`src/rtl/alu_share_arb_pkg.sv`:
```
package alu_share_arb_pkg;

  localparam int unsigned OP_BITS = 4;

  localparam logic [OP_BITS-1:0] aluPlus = 4'd0;
  localparam logic [OP_BITS-1:0] aluSub  = 4'd1;
  localparam logic [OP_BITS-1:0] aluAnd  = 4'd2;
  localparam logic [OP_BITS-1:0] aluOr   = 4'd3;
  localparam logic [OP_BITS-1:0] aluXor  = 4'd4;
  localparam logic [OP_BITS-1:0] aluSll  = 4'd5;
  localparam logic [OP_BITS-1:0] aluSrl  = 4'd6;
  localparam logic [OP_BITS-1:0] aluSra  = 4'd7;
  localparam logic [OP_BITS-1:0] aluSlt  = 4'd8;
  localparam logic [OP_BITS-1:0] aluSltu = 4'd9;
  localparam logic [OP_BITS-1:0] aluBEQ  = 4'd10;
  localparam logic [OP_BITS-1:0] aluBNE  = 4'd11;
  localparam logic [OP_BITS-1:0] aluBLT  = 4'd12;
  localparam logic [OP_BITS-1:0] aluBGE  = 4'd13;

  localparam int unsigned REQ_CORE = 0;
  localparam int unsigned REQ_FFT  = 1;

  typedef enum logic {
    OWN_CORE = 1'b0,
    OWN_FFT  = 1'b1
  } owner_e;

  function automatic logic is_branch_op(input logic [OP_BITS-1:0] op);
    return (op == aluBEQ) || (op == aluBNE) || (op == aluBLT) || (op == aluBGE);
  endfunction

endpackage

```
`src/rtl/alu_share_arb_if.sv`:
```
interface alu_share_arb_if #(
  parameter int unsigned DATA_W = 32,
  parameter int unsigned OP_W   = 4
);

  logic [1:0]        req_valid;
  logic [1:0]        req_ready;
  logic [DATA_W-1:0] req_src1_0;
  logic [DATA_W-1:0] req_src2_0;
  logic [OP_W-1:0]   req_op_0;
  logic [DATA_W-1:0] req_src1_1;
  logic [DATA_W-1:0] req_src2_1;
  logic [OP_W-1:0]   req_op_1;
  logic [1:0]        rsp_valid;
  logic [1:0]        rsp_ready;
  logic [DATA_W-1:0] rsp_result_0;
  logic [DATA_W-1:0] rsp_result_1;
  logic [1:0]        rsp_zero;
  logic              flush_0;

  modport master (
    output req_valid, req_src1_0, req_src2_0, req_op_0,
           req_src1_1, req_src2_1, req_op_1, rsp_ready, flush_0,
    input  req_ready, rsp_valid, rsp_result_0, rsp_result_1, rsp_zero
  );

  modport slave (
    input  req_valid, req_src1_0, req_src2_0, req_op_0,
           req_src1_1, req_src2_1, req_op_1, rsp_ready, flush_0,
    output req_ready, rsp_valid, rsp_result_0, rsp_result_1, rsp_zero
  );

endinterface

```
`src/rtl/alu_share_arb_rr_arb2.sv`:
```
module rr_arb2
  import alu_share_arb_pkg::*;
(
  input  logic       clk,
  input  logic       rst_n,
  input  logic [1:0] elig_i,
  output logic [1:0] grant_o
);

  owner_e last_q;
  owner_e last_d;

  always_comb begin
    grant_o = '0;
    last_d  = last_q;
    unique case (elig_i)
      2'b01:   grant_o = 2'b01;
      2'b10:   grant_o = 2'b10;
      2'b11:   grant_o = (last_q == OWN_FFT) ? 2'b01 : 2'b10;
      default: grant_o = '0;
    endcase
    if (grant_o[1]) begin
      last_d = OWN_FFT;
    end else if (grant_o[0]) begin
      last_d = OWN_CORE;
    end
  end

  always_ff @(posedge clk or negedge rst_n) begin
    if (!rst_n) begin
      last_q <= OWN_FFT;
    end else begin
      last_q <= last_d;
    end
  end

endmodule

```
`src/rtl/alu_share_arb.sv`:
```
module alu_share_arb
  import alu_share_arb_pkg::*;
#(
  parameter int unsigned DATA_W = 32,
  parameter int unsigned OP_W   = 4
) (
  input  logic              clk,
  input  logic              rst_n,
  alu_share_arb_if.slave    bus,
  output logic [DATA_W-1:0] alu_src1,
  output logic [DATA_W-1:0] alu_src2,
  output logic [OP_W-1:0]   alu_op,
  input  logic [DATA_W-1:0] alu_result,
  input  logic              alu_zero
);

  logic [1:0]        busy;
  logic [1:0]        elig;
  logic [1:0]        grant;
  logic [1:0]        capture;
  logic              cap_zero;

  logic              iss_valid_q, iss_valid_d;
  owner_e            iss_owner_q, iss_owner_d;
  logic [DATA_W-1:0] iss_src1_q, iss_src1_d;
  logic [DATA_W-1:0] iss_src2_q, iss_src2_d;
  logic [OP_W-1:0]   iss_op_q, iss_op_d;

  logic [1:0]        rsp_valid_q, rsp_valid_d;
  logic [DATA_W-1:0] rsp_res0_q, rsp_res0_d;
  logic [DATA_W-1:0] rsp_res1_q, rsp_res1_d;
  logic [1:0]        rsp_zero_q, rsp_zero_d;

  // rst_n gates eligibility so req_ready is 0 for the whole reset, not just after an edge
  always_comb begin
    busy[0] = (iss_valid_q && (iss_owner_q == OWN_CORE)) || rsp_valid_q[0];
    busy[1] = (iss_valid_q && (iss_owner_q == OWN_FFT))  || rsp_valid_q[1];
    elig    = bus.req_valid & ~busy & {2{rst_n}};
    elig[0] = elig[0] & ~bus.flush_0;
  end

  rr_arb2 u_arb (
    .clk     (clk),
    .rst_n   (rst_n),
    .elig_i  (elig),
    .grant_o (grant)
  );

  assign bus.req_ready = grant;

  always_comb begin
    iss_valid_d = |grant;
    iss_owner_d = iss_owner_q;
    iss_src1_d  = iss_src1_q;
    iss_src2_d  = iss_src2_q;
    iss_op_d    = iss_op_q;
    if (grant[1]) begin
      iss_owner_d = OWN_FFT;
      iss_src1_d  = bus.req_src1_1;
      iss_src2_d  = bus.req_src2_1;
      iss_op_d    = bus.req_op_1;
    end else if (grant[0]) begin
      iss_owner_d = OWN_CORE;
      iss_src1_d  = bus.req_src1_0;
      iss_src2_d  = bus.req_src2_0;
      iss_op_d    = bus.req_op_0;
    end
  end

  always_comb begin
    alu_src1 = iss_valid_q ? iss_src1_q : '0;
    alu_src2 = iss_valid_q ? iss_src2_q : '0;
    alu_op   = iss_valid_q ? iss_op_q   : OP_W'(aluPlus);
  end

  // A flushed core entry still drives the ALU; only its capture is dropped
  always_comb begin
    capture[0] = iss_valid_q && (iss_owner_q == OWN_CORE) && !bus.flush_0;
    capture[1] = iss_valid_q && (iss_owner_q == OWN_FFT);
    cap_zero   = is_branch_op(OP_BITS'(iss_op_q)) && alu_zero;

    rsp_valid_d = rsp_valid_q;
    rsp_res0_d  = rsp_res0_q;
    rsp_res1_d  = rsp_res1_q;
    rsp_zero_d  = rsp_zero_q;

    if (capture[0]) begin
      rsp_valid_d[0] = 1'b1;
      rsp_res0_d     = alu_result;
      rsp_zero_d[0]  = cap_zero;
    end else if (bus.rsp_ready[0] || bus.flush_0) begin
      rsp_valid_d[0] = 1'b0;
    end

    if (capture[1]) begin
      rsp_valid_d[1] = 1'b1;
      rsp_res1_d     = alu_result;
      rsp_zero_d[1]  = cap_zero;
    end else if (bus.rsp_ready[1]) begin
      rsp_valid_d[1] = 1'b0;
    end
  end

  always_ff @(posedge clk or negedge rst_n) begin
    if (!rst_n) begin
      iss_valid_q <= 1'b0;
      iss_owner_q <= OWN_CORE;
      iss_src1_q  <= '0;
      iss_src2_q  <= '0;
      iss_op_q    <= OP_W'(aluPlus);
      rsp_valid_q <= '0;
      rsp_res0_q  <= '0;
      rsp_res1_q  <= '0;
      rsp_zero_q  <= '0;
    end else begin
      iss_valid_q <= iss_valid_d;
      iss_owner_q <= iss_owner_d;
      iss_src1_q  <= iss_src1_d;
      iss_src2_q  <= iss_src2_d;
      iss_op_q    <= iss_op_d;
      rsp_valid_q <= rsp_valid_d;
      rsp_res0_q  <= rsp_res0_d;
      rsp_res1_q  <= rsp_res1_d;
      rsp_zero_q  <= rsp_zero_d;
    end
  end

  assign bus.rsp_valid    = rsp_valid_q;
  assign bus.rsp_result_0 = rsp_res0_q;
  assign bus.rsp_result_1 = rsp_res1_q;
  assign bus.rsp_zero     = rsp_zero_q;

endmodule

```
`src/flat_wrapper.sv`:
```
// flat-port wrapper written by rule: the top's interface ports become plain ports
module alu_share_arb_flat import alu_share_arb_pkg::*;
#(
  parameter int unsigned DATA_W = 32,
  parameter int unsigned OP_W   = 4
)
  (clk, rst_n, alu_src1, alu_src2, alu_op, alu_result, alu_zero, bus_req_valid, bus_req_src1_0, bus_req_src2_0, bus_req_op_0, bus_req_src1_1, bus_req_src2_1, bus_req_op_1, bus_rsp_ready, bus_flush_0, bus_req_ready, bus_rsp_valid, bus_rsp_result_0, bus_rsp_result_1, bus_rsp_zero);
  alu_share_arb_if #(.DATA_W(DATA_W), .OP_W(OP_W)) bus_i ();
  input  logic clk;
  input  logic rst_n;
  output logic [DATA_W-1:0] alu_src1;
  output logic [DATA_W-1:0] alu_src2;
  output logic [OP_W-1:0] alu_op;
  input  logic [DATA_W-1:0] alu_result;
  input  logic alu_zero;
  input wire logic [$bits(bus_i.req_valid)-1:0] bus_req_valid;
  input wire logic [$bits(bus_i.req_src1_0)-1:0] bus_req_src1_0;
  input wire logic [$bits(bus_i.req_src2_0)-1:0] bus_req_src2_0;
  input wire logic [$bits(bus_i.req_op_0)-1:0] bus_req_op_0;
  input wire logic [$bits(bus_i.req_src1_1)-1:0] bus_req_src1_1;
  input wire logic [$bits(bus_i.req_src2_1)-1:0] bus_req_src2_1;
  input wire logic [$bits(bus_i.req_op_1)-1:0] bus_req_op_1;
  input wire logic [$bits(bus_i.rsp_ready)-1:0] bus_rsp_ready;
  input wire logic [$bits(bus_i.flush_0)-1:0] bus_flush_0;
  output wire logic [$bits(bus_i.req_ready)-1:0] bus_req_ready;
  output wire logic [$bits(bus_i.rsp_valid)-1:0] bus_rsp_valid;
  output wire logic [$bits(bus_i.rsp_result_0)-1:0] bus_rsp_result_0;
  output wire logic [$bits(bus_i.rsp_result_1)-1:0] bus_rsp_result_1;
  output wire logic [$bits(bus_i.rsp_zero)-1:0] bus_rsp_zero;
  assign bus_i.req_valid = bus_req_valid;
  assign bus_i.req_src1_0 = bus_req_src1_0;
  assign bus_i.req_src2_0 = bus_req_src2_0;
  assign bus_i.req_op_0 = bus_req_op_0;
  assign bus_i.req_src1_1 = bus_req_src1_1;
  assign bus_i.req_src2_1 = bus_req_src2_1;
  assign bus_i.req_op_1 = bus_req_op_1;
  assign bus_i.rsp_ready = bus_rsp_ready;
  assign bus_i.flush_0 = bus_flush_0;
  assign bus_req_ready = bus_i.req_ready;
  assign bus_rsp_valid = bus_i.rsp_valid;
  assign bus_rsp_result_0 = bus_i.rsp_result_0;
  assign bus_rsp_result_1 = bus_i.rsp_result_1;
  assign bus_rsp_zero = bus_i.rsp_zero;
  alu_share_arb #(.DATA_W(DATA_W), .OP_W(OP_W)) u_core (.clk(clk), .rst_n(rst_n), .bus(bus_i), .alu_src1(alu_src1), .alu_src2(alu_src2), .alu_op(alu_op), .alu_result(alu_result), .alu_zero(alu_zero));
endmodule
```
`config.mk`:
```
export PLATFORM = asap7
export DESIGN_NAME = alu_share_arb_flat
export DESIGN_NICKNAME = d
export VERILOG_FILES = /design/src/rtl/alu_share_arb_pkg.sv /design/src/rtl/alu_share_arb_if.sv /design/src/rtl/alu_share_arb_rr_arb2.sv /design/src/rtl/alu_share_arb.sv /design/src/flat_wrapper.sv
export SDC_FILE = /design/constraint.sdc
export NUM_CORES = 1
export LEC_CHECK = 0
export ABC_AREA = 1
export BUFFER_PORTS_ARGS = -buffer_cell BUFx2_ASAP7_75t_R
export CAP_MARGIN = 10
export CORE_ASPECT_RATIO = 1.1
export CORE_UTILIZATION = 25
export CORNER = TC
export CTS_BUF_LIST = BUFx8_ASAP7_75t_R
export DETAILED_ROUTE_END_ITERATION = 10
export GPL_TIMING_DRIVEN = 0
export HOLD_SLACK_MARGIN = 3.0
export PLACE_DENSITY = 0.44
export SKIP_LAST_GASP = 1
export SYNTH_ARGS = -nofsm -noshare
export SYNTH_HDL_FRONTEND = slang
export SYNTH_SLANG_ARGS = --single-unit
```
`constraint.sdc`:
```
# times in ps, capacitances in fF
create_clock -name clk -period 332 [get_ports clk]
set_input_delay 16.6 -clock clk [delete_from_list [all_inputs] [get_ports clk]]
set_output_delay 16.6 -clock clk [all_outputs]
set_load 1 [all_outputs]
```
After elaboration in Yosys (flattened, before gate mapping) --
Index checks and enable logic that the tools add are counted.
Word-level totals: register bits 139, input port bits 176, output and inout bits 138, word-level logic and storage cells 57
Operators by class: eq/ne operators 7, mux-type cells 17, bitwise logic cells 6, reductions and logical operators 15
Operators with widths (count):
- two-way mux 32 bit | 6
- == test 4 bit, second input constant | 4
- two-way mux 4 bit | 3
- logical OR 1 bit | 6
- two-way mux 1 bit | 6
- case mux 2 bit (3 select lines) | 1
- nonzero test 2 bit | 3
- bitwise AND 2 bit | 2
- == test 2 bit, second input constant | 2
- logical AND 1 bit | 4
- == test 2 x 1 -> 1 bit, second input constant | 1
- two-way mux 2 bit | 1
- inverter 1 bit | 2
- inverter 2 bit | 1
- OR reduction 2 bit | 1
- bitwise AND 1 bit | 1
- logical NOT 1 bit | 1

Depth between registers and ports, before layout --
Gate-level depths: netlist of run 1.
depth in word-level cells 11, depth in mapped cells 10

Hierarchy --
A second synthesis of run 1 with hierarchy kept.
Unflattened totals: cell total of the unflattened synthesis 730, area total of the unflattened synthesis 109.394 um^2
By module, submodules not included:
- alu_share_arb | instances 1, cells an instance 721, area an instance 108.315 um^2, sequential area each 52.313 um^2
- rr_arb2 | instances 1, cells an instance 9, area an instance 1.079 um^2, sequential area each 0.379 um^2

Worst setup path after synthesis of run 1 --
OpenSTA, ideal clock, no wires.
path kind reg-to-reg, from register u_core.iss_valid_q, to register u_core.iss_op_q[0], library setup time 24.8 ps, data arrival time 268.5 ps, data required time 307.2 ps, path slack 38.7 ps, stages on the path, launching flop included 11, clock period less this slack 293.3 ps, cells stage by stage DFFASRHQNx1 -> BUFx3 -> OAI21x1 -> BUFx2 -> NOR2x1 -> BUFx3 -> INVx2 -> BUFx3 -> BUFx4f -> NAND3x1 -> OAI21x1
Between the ends: word-level cells in the longest chain between the ends 9
Ends and longest elaborated chain:
- from (decl) | RTL line alu_share_arb.sv:23 | logic iss_valid_q, iss_valid_d;
- from (signal assigned) | RTL line alu_share_arb.sv:116 | iss_valid_q <= iss_valid_d;
- logical AND 1 bit | RTL line alu_share_arb.sv:36 | busy[0] = (iss_valid_q && (iss_owner_q == OWN_CORE)) || rsp_valid_q[0];
- logical OR 1 bit | RTL line alu_share_arb.sv:36
- inverter 2 bit (*) | RTL line alu_share_arb.sv:38 | elig = bus.req_valid & ~busy & {2{rst_n}};
- bitwise AND 2 bit (*) (2 in series) | RTL line alu_share_arb.sv:38
- bitwise AND 1 bit | RTL line alu_share_arb.sv:39 | elig[0] = elig[0] & ~bus.flush_0;
- == test 2 bit or == test 2 x 1 -> 1 bit (tied branches) | RTL line alu_share_arb_rr_arb2.sv:16 | unique case (elig_i)
- case mux 2 bit (3 select lines) (*) | RTL line alu_share_arb_rr_arb2.sv:16
- two-way mux 4 bit or nonzero test 2 bit (tied branches)
- to (signal assigned) | RTL line alu_share_arb.sv:110 | iss_op_q <= OP_W'(aluPlus);
- to (signal assigned) | RTL line alu_share_arb.sv:120 | iss_op_q <= iss_op_d;
- to (decl) | RTL line alu_share_arb.sv:27 | logic [OP_W-1:0] iss_op_q, iss_op_d;
Mark *: on every way between the ends. The rest lies on a longest branch, timed or not. A chain may end at the register's enable or synchronous reset.

Worst setup path after layout of run 1 --
from input port rst_n, to output port bus_req_ready[0]
Between the ends: word-level cells in the longest chain between the ends 4
Ends and longest elaborated chain:
- from (decl) | RTL line flat_wrapper.sv:10 | input logic rst_n;
- bitwise AND 2 bit (*) | RTL line alu_share_arb.sv:38
- bitwise AND 1 bit | RTL line alu_share_arb.sv:39
- == test 2 bit or == test 2 x 1 -> 1 bit (tied branches) | RTL line alu_share_arb_rr_arb2.sv:16
- case mux 2 bit (3 select lines) (*) | RTL line alu_share_arb_rr_arb2.sv:16
- to (decl) | RTL line flat_wrapper.sv:25 | output wire logic [$bits(bus_i.req_ready)-1:0] bus_req_ready;
Marked as above.

==> metrics.yaml, run 1 <==
outcome:
  status: "finished clean"
placement:
  post_dp_cell_area_sq_um: 168
  portBuffers: 313
  place_hpwl_um: 3140
  dp.cells: 1625
  gp_congestion: 0.543
drt:
  drc_errors: 0
  routed_wl_um: 4400
  avgRoutedWirePerCell_um: 2.07
  final_antenna_net_count: 0
  num_vias: 12300
  drt_iter0_markers: 217
  avgViaCountPerCell: 5.81
  firstDrtPassIters: 4
synthesis:
  synth_most_common_cell: "INVx1"
  synth_cells: 994
  synth_compound_area_frac: 0.228
  synth.area.top_cells: "DFFASRHQNx1, AOI21x1, NOR2x1"
  synth-xor-area-share: 0
  synthTopCellsByCount: "INVx1, DFFASRHQNx1, NOR2x1"
  synth_area_sq_um: 133
  ys_seq_area_frac: 0.395
  synthAdderAreaFrac: 0
  ys_seq_elements: 139
  yosys.area_share.simple: 0.262
  synth_cell_types: 19
  synthArstFlopShare: 1.00
  yosysWarningCount: 1
  synth_comb_area_leader: "simple AND/OR/NAND/NOR gates"
  synth_area_leader_cell: "DFFASRHQNx1"
  ys.flop_type: "DFFASRHQNx1"
  avgSynthCellArea_sq_um: 0.134
  synth_top_area_share: 0.395
floorplanning:
  rows: 89
  die_w_um: 24.0
  start_util: 0.253
  ioPinCount: 314
  die_area_sq_um: 630
  die_y_um: 26.2
  core-area_sq_um: 528
layout:
  diodes: 0
  final_cell_area_sq_um: 210
  ff_latch_area_sq_um: 52.7
  multi_input_area_sq_um: 65.8
  nNetsFinal: 2109
  fill_cells: 2811
  area_delta_synth_final_pct: 56.9
  fin_cells: 2124
  drive_gt1_frac: 0.467
hold_path:
  hold_depth: 6
  min_from: "bus_req_src1_1[14]"
  hold_class: "input port to flip-flop"
clock_network:
  clockRootBuffer: "BUFx8"
  numCtsBuffers: 17
  clock_latency_ps: 69
  cts_max_path_buffers: 2
  cts_tree: "built"
  cts_max_level: 4
  numClockSinks: 139
  clk_pin_slew_ps: 19
critical_path:
  critPathMaxStageDelay_ps: 33
  endpoint_kind: "output pin"
  rrSetupSlack_ps: 16
  worstSetupPathType: "input port to output pin"
  cp-start-kind: "input port"
  crit_start: "rst_n"
  cp_max_fo: 30
  slowest_stage: "AND2x2"
  r2r-start: "u_core.bus.rsp_valid[1]"
  cp_common_cell: "BUFx2"
  required_ps: 315
  worstRegToRegCells: 9
  critPathArrivalTime_ps: 300
  path_cells: "BUFx2 -> BUFx2 -> BUFx5 -> BUFx24 -> NAND2x2 -> NOR2x2 -> NAND2x2 -> INVx5 -> AND2x2 -> BUFx2"
job:
  drv_cap: 0
global_routing:
  grt.overflow.total: 0
  grt_max_degree: 47
  grtUsageTotal: 0.0847
  grt_pass1_vias: 11800
  grt_pass1_wl_um: 6600
pwr:
  leakagePower_nw: 150
  ir_drop_uv: 6050
  powerDensity_nw_per_um2: 12800
timing:
  maxSlewHeadroom: 0.224
  tightest_slew_ps: 248
  skew_ps: 6.14
  period_needed_ps: 317
  finalSetupViolCount: 0
  timing.final.crit_share: 0.954
  final_max_slew_viol_count: 0
  hold_violations: 0
  fmax_ghz: 3.16
  rsz0062_at_grt: "false"
-- worst paths after layout --
path	endpoint
hold reg to reg	u_core.bus.rsp_zero[1]
setup / recovery	bus_req_ready[0]
setup reg to reg	u_core.iss_src2_q[7]
min in group asynchronous	u_core.bus.rsp_valid[1]
max in group asynchronous	u_core.iss_src1_q[12]
hold / removal	u_core.iss_src1_q[14]
-- metal layers --
layer / vias to the layer above / wire, um / track usage
M4: 137 / 374 / 0.0350
M1: 4853 / - / -
M7: - / 0 / 0
M2: 6724 / 1780 / 0.194
M6: 0 / 0 / 0
M3: 618 / 2090 / 0.161
M5: 2 / 155 / 0.0257
-- cells by family after synthesis --
family | after synthesis
compound gates | 277
simple gates | 285
buf+inv | 292
flops | 139
other cells | 1
-- area by class of cell --
| class | count | area share |
|---|---|---|
| clock inverters | 15 | 0.0118 |
| plain buffers | 76 | 0.0299 |
| multi-input cells | 562 | 0.314 |
| clock buffers | 17 | 0.0142 |
| inverters | 211 | 0.0445 |
| tie cells | 139 | 0.0290 |
| flip-flops and latches | 139 | 0.252 |
| well taps | 178 | 0.0248 |
| repair buffers | 787 | 0.280 |
-- timing repair --
item	4_1_cts	5_1_grt
hold endpoints to repair	180	103
setup endpoints to repair	30	50
pin swaps	3	1
gates resized for setup	21	7
gates cloned	1	0
setup buffers	14	6
hold buffers	334	117
-- stage by stage --
stage	TNS, ps	worst slack, ps	hold WS [ps]	total power, mW	util
6_report	0	15.2	6.22	2.68	0.397
5_1_grt	0	0.289	2.64	2.81	0.397
4_1_cts	-1.32	-1.32	-34.8	2.67	0.379
3_5_place_dp	-4610	-116	37.6	2.04	0.319
3_3_place_gp	-20997	-334	40.1	2.04	0.317
2_1_floorplan	0	38.7	-10.1	1.70	-
-- worst max-delay path, delay by kind of cell --
family                 cells  cell delay, ps
and+or+nand+nor            4             109
buffers and inverters      6             137
-- registers in the layout, indices dropped and copies added (netlist names) --
signal and flops:
u_core.bus.rsp_valid 2, u_core.iss_src1_q 32, u_core.u_arb.last_q 1, u_core.iss_op_q 4, u_core.iss_owner_q 1, u_core.bus.rsp_result_1 32, u_core.bus.rsp_result_0 32, u_core.iss_src2_q 32
u_core.bus.rsp_zero 2, u_core.iss_valid_q 1
-- placed cells by master, fill, tap and decap left out, drive strengths merged --
cell       instances
BUF              880
INV              222
DFFASRHQN        139
TIEHI            139
NOR2             139
AOI21            138
OAI21             71
NAND3             69
NOR3              68
AO21              66
NAND2              8
CKINVDC            4
AND2               1
OA21               1
OA211              1
-- report_power, final --
group / internal (mW) / switching [mW] / total (mW)
Clock: 0.203 / 0.245 / 0.448
Sequential: 0.766 / 0.158 / 0.925
Combinational: 0.643 / 0.669 / 1.31
Note: power is estimated with default switching activity, not from simulation.
==> run 2, diff against run 1 <==
CORE_MARGIN = 3   (was unset)
==> metrics.yaml, run 2 (synthesis gave the netlist of run 1 again) <==
clock_network:
  cts_max_level: 4
  numCtsBuffers: 17
  numClockSinks: 139
  cts_max_path_buffers: 2
  clock_latency_ps: 72
  clk_pin_slew_ps: 17
  cts_tree: "built"
  clockRootBuffer: "BUFx8"
global_routing:
  grtUsageTotal: 0.0714
  grt.overflow.total: 0
  grt_pass1_wl_um: 7340
  grt_pass1_vias: 11700
  grt_max_degree: 57
drt:
  wl_m3_um: 2250
  m2_length_um: 1850
  drc_errors: 0
  avgViaCountPerCell: 5.83
  final_antenna_net_count: 0
  wl_m4_um: 707
  drt_iter0_markers: 151
  firstDrtPassIters: 4
  routed_wl_um: 5110
  num_vias: 12400
  avgRoutedWirePerCell_um: 2.40
critical_path:
  reg2reg_to: "u_core.iss_src2_q[20]"
  critPathArrivalTime_ps: 303
  required_ps: 315
  cp-start-kind: "flip-flop"
  setup.worst_path.end: "bus_req_ready[0]"
  crit_start: "u_core.iss_valid_q"
  r2r-start: "u_core.iss_valid_q"
  endpoint_kind: "output pin"
  worstSetupPathType: "flip-flop to output pin"
  worstRegToRegCells: 11
  cp_max_fo: 5
  rrSetupSlack_ps: 16
timing:
  period_needed_ps: 319
  fmax_ghz: 3.13
  final_max_slew_viol_count: 0
  finalSetupViolCount: 0
  hold_violations: 0
  maxSlewHeadroom: 0.575
  skew_ps: 9.54
  timing.final.crit_share: 0.961
  tightest_slew_ps: 136
  tns_ps: 0
  rsz0062_at_grt: "true"
placement:
  portBuffers: 313
  post_dp_cell_area_sq_um: 168
  gp_congestion: 0.547
  place_hpwl_um: 3810
  dp.cells: 1623
pwr:
  p_comb_frac: 0.493
  sequentialPowerShare: 0.349
  powerDensity_nw_per_um2: 12700
  fin_total_pwr_mw: 2.64
  clkPwrFrac: 0.157
  leakagePower_nw: 149
  switching_share: 0.399
  ir_drop_uv: 7750
  p_int_mw: 1.59
  switchingPower_mw: 1.05
layout:
  fin_cells: 2127
  area_delta_synth_final_pct: 56.3
  diodes: 0
  nNetsFinal: 2114
  final_common_cell: "BUFx2"
  final_cell_mix: "BUFx2, INVx1, DFFASRHQNx1, TIEHIx1"
  final_cell_area_sq_um: 209
  drive_gt1_frac: 0.466
  fin_util: 0.400
  fill_cells: 2718
floorplanning:
  core-area_sq_um: 522
  rows: 88
  die_area_sq_um: 848
  start_util: 0.256
  die_y_um: 30.2
  ioPinCount: 314
  die_w_um: 28.0
outcome:
  status: "finished clean"
job:
  drv_cap: 0
hold_path:
  hold_class: "input port to async pin"
==> run 2: cell types whose count changed in the layout (fill, tap and decap cells not counted), sizes merged <==
cell | previous run | this run
INV | 222 | 225
CKINVDC | 4 | 1
BUF | 880 | 885
==> run 2: per-stage QoR <==
step | hold WS, ps | worst slack [ps]
CTS | -15.9 | -5.43
global placement | 40.2 | -339
detailed placement | 28.6 | -96.5
floorplan | -10.1 | 38.7
finish | 5.52 | 12.8
global route | 3.04 | -4.84
==> run 2: worst min-delay path by stage <==
stage | cells after the start | slack (ps) | endpoint
3_3_place_gp | 3 | 40 | u_core.iss_src1_q[6]
5_1_grt | 6 | 3 | u_core.iss_src1_q[15]
4_1_cts | 5 | -16 | u_core.iss_src1_q[16]
2_1_floorplan | 0 | -10 | u_core.u_arb.last_q
3_5_place_dp | 1 | 29 | u_core.bus.rsp_result_1[17]
6_report | 4 | 6 | u_core.iss_src1_q[23]
==> run 2: cell type report <==
| cell class | count | area [sq um] | area share |
|---|---|---|---|
| inverters | 211 | 9.30 | 0.0446 |
| plain buffers | 77 | 6.47 | 0.0310 |
| clock buffers | 17 | 2.97 | 0.0143 |
| well taps | 176 | 5.13 | 0.0246 |
| flip-flops and latches | 139 | 52.7 | 0.252 |
| tie cells | 139 | 6.08 | 0.0291 |
| clock inverters | 15 | 1.44 | 0.00692 |
| multi-input cells | 562 | 65.8 | 0.315 |
| repair buffers | 791 | 58.8 | 0.282 |
==> run 2: repair_timing <==
| item | 4_1_cts | 5_1_grt |
|---|---|---|
| pin swaps | 3 | 0 |
| setup buffers | 13 | 3 |
| endpoints found under the setup margin | 26 | 46 |
| hold buffers | 334 | 126 |
| hold endpoints to repair | 168 | 72 |
| gates cloned | 0 | 0 |
==> run 2: per-layer routing <==
layer  up-vias  track usage  share of wire
M1        4863            -              -
M4         173       0.0553           0.14
M7           -            0              0
M3         610        0.129           0.44
M6           0            0              0
M5           0       0.0302          0.061
M2        6764        0.139           0.36
==> run 2: worst max-delay path, stage by stage (launching register included) <==
cell         delay [ps]
DFFASRHQNx1          60
BUFx6f               24
OAI21x1              14
BUFx6f               22
NOR2x2                9
BUFx6f               24
NAND2x2              17
BUFx6f               20
AND2x2               18
BUFx2                19
==> run 2: power by group through the flow <==
stage                     registers [mW]  clock network (mW)  logic, mW
after floorplan                    0.919                   0      0.780
after global placement             0.938                   0       1.13
after detailed placement           0.936                   0       1.13
after CTS                          0.924               0.427       1.29
after global routing               0.937               0.444       1.39
final                              0.922               0.416       1.30
==> run 3, diff against run 2 <==
BUFFER_PORTS_ARGS = -buffer_cell BUFx4_ASAP7_75t_R   (was -buffer_cell BUFx2_ASAP7_75t_R)
CORE_UTILIZATION = 40   (was 25)
PLACE_DENSITY = 0.63   (was 0.44)
==> metrics.yaml, run 3 (synthesis gave the netlist of run 1 again) <==
outcome:
  status: "finished clean"
global_routing:
  grt_pass1_wl_um: 6650
  grt_max_degree: 53
  grt_pass1_vias: 11200
  grt.overflow.total: 0
  grtUsageTotal: 0.0903
clock_network:
  clockRootBuffer: "BUFx8"
  cts_max_level: 4
  clock_latency_ps: 66
  cts_tree: "built"
  numClockSinks: 139
  cts_max_path_buffers: 2
  clk_pin_slew_ps: 18
  numCtsBuffers: 17
drt:
  final_antenna_net_count: 0
  firstDrtPassIters: 6
  drt_iter0_markers: 121
  avgRoutedWirePerCell_um: 2.32
  num_vias: 11600
  drc_errors: 0
  avgViaCountPerCell: 6.07
  routed_wl_um: 4440
floorplanning:
  die_w_um: 23.4
  start_util: 0.406
  die_area_sq_um: 589
  core-area_sq_um: 329
  die_y_um: 25.2
  ioPinCount: 314
  rows: 70
placement:
  place_hpwl_um: 3420
  dp_slack_ps: -121
  portBuffers: 313
  gp_congestion: 0.569
pwr:
  switchingPower_mw: 1.05
  fin_total_pwr_mw: 2.73
  powerDensity_nw_per_um2: 13400
  p_comb_frac: 0.501
  clkPwrFrac: 0.162
  p_int_mw: 1.68
  ir_drop_uv: 3610
  leakagePower_nw: 157
  sequentialPowerShare: 0.337
  switching_share: 0.385
timing:
  skew_ps: 5.79
  rsz0062_at_grt: "false"
  finalSetupViolCount: 0
  setup_ws_ps: 11.2
  tns_ps: 0
  fmax_ghz: 3.12
  hold_violations: 0
  period_needed_ps: 321
  maxSlewHeadroom: 0.355
  tightest_slew_ps: 206
  timing.final.crit_share: 0.966
  final_max_slew_viol_count: 0
layout:
  area_delta_synth_final_pct: 53.3
  drive_gt1_frac: 0.415
  fin_util: 0.623
  nNetsFinal: 1935
  final_cell_mix: "BUFx2, BUFx4, INVx1"
  diodes: 0
  final_common_cell: "BUFx2"
critical_path:
  endpoint_kind: "output pin"
  critPathArrivalTime_ps: 304
  cp-start-kind: "flip-flop"
  worstSetupPathType: "flip-flop to output pin"
  required_ps: 315
  cp_max_fo: 10
job:
  drv_cap: 0
hold_path:
  hold_class: "input port to flip-flop"
run 3: changes by cell type in the layout (fill, tap and decap cells not counted), moves of 2 or more:
cell	delta
BUFx2	-496
BUFx4	+312
BUFx3	+9
BUFx6f	-4
INVx3	-4
INVx5	-4
INVx1	-3
BUFx16f	+2
CKINVDCx6p67	+2
INVx2	+2
INVx4	+2
INVx6	+2
INVx8	+2
run 3: routing by layer:
metal	track usage	wire, um	vias to the layer above
M1	-	-	4505
M2	0.179	1510	6221
M3	0.159	1890	725
M4	0.0717	764	148
M5	0.0378	287	0
M6	0	0	0
M7	0	0	-
run 3: worst paths after layout:
path                                              start                          end  slack (ps)  depth (start not counted)
worst min register to register   u_core.bus.rsp_zero[0]       u_core.bus.rsp_zero[0]          70                          3
worst max-delay path                 u_core.iss_owner_q             bus_req_ready[1]          11                          8
worst min-delay path                 bus_req_src1_1[25]        u_core.iss_src1_q[25]           3                          5
max in group asynchronous                         rst_n  u_core.bus.rsp_result_0[24]         189                          5
min in group asynchronous                         rst_n        u_core.iss_src2_q[31]          13                          4
worst max register to register  u_core.bus.rsp_valid[1]        u_core.iss_src2_q[29]          18                          9
run 3: layout make-up:
cell class | instances | area [sq um]
Buffer | 77 | 6.37
Clock buffer | 17 | 2.97
Clock inverter | 15 | 2.45
Fill cell | 1815 | 124
Inverter | 211 | 9.30
Multi-Input combinational cell | 562 | 65.8
Sequential cell | 139 | 52.7
Tap cell | 140 | 4.08
Tie cell | 139 | 6.08
Timing Repair Buffer | 612 | 54.9
run 3: critical path: stages (launching register included):
cell and delay, ps:
DFFASRHQNx1 68, BUFx3 29, NAND2x2 23, NAND3x2 16, BUFx4f 32, NAND2x2 19
INVx2 8, BUFx2 18, BUFx4 26
run 3: power by group through the flow:
stage	Sequential [mW]	Clock, mW	Combinational, mW
5_1_grt	0.936	0.464	1.45
3_3_place_gp	0.934	0	1.22
2_1_floorplan	0.919	0	0.780
3_5_place_dp	0.937	0	1.23
6_report	0.922	0.442	1.37
4_1_cts	0.924	0.448	1.38
run 3: what timing repair did:
action / 4_1_cts / 5_1_grt
resized for setup: 23 / 13
hold endpoints to repair: 210 / 6
setup buffers: 13 / 7
setup endpoints to repair: 62 / 60
pin swaps: 3 / 1
gates cloned: 2 / 0
hold buffers: 275 / 2
run 3: metrics by stage:
| stage | hold WS [ps] | instances | cell area [sq um] |
|---|---|---|---|
| 6_report | 2.79 | 1912 | 205 |
| 2_1_floorplan | -10.1 | 1132 | 140 |
| 5_1_grt | 3.67 | 1912 | 205 |
| 3_3_place_gp | 47.3 | 1585 | 176 |
| 3_5_place_dp | 36.9 | 1587 | 176 |
| 4_1_cts | 3.54 | 1907 | 204 |
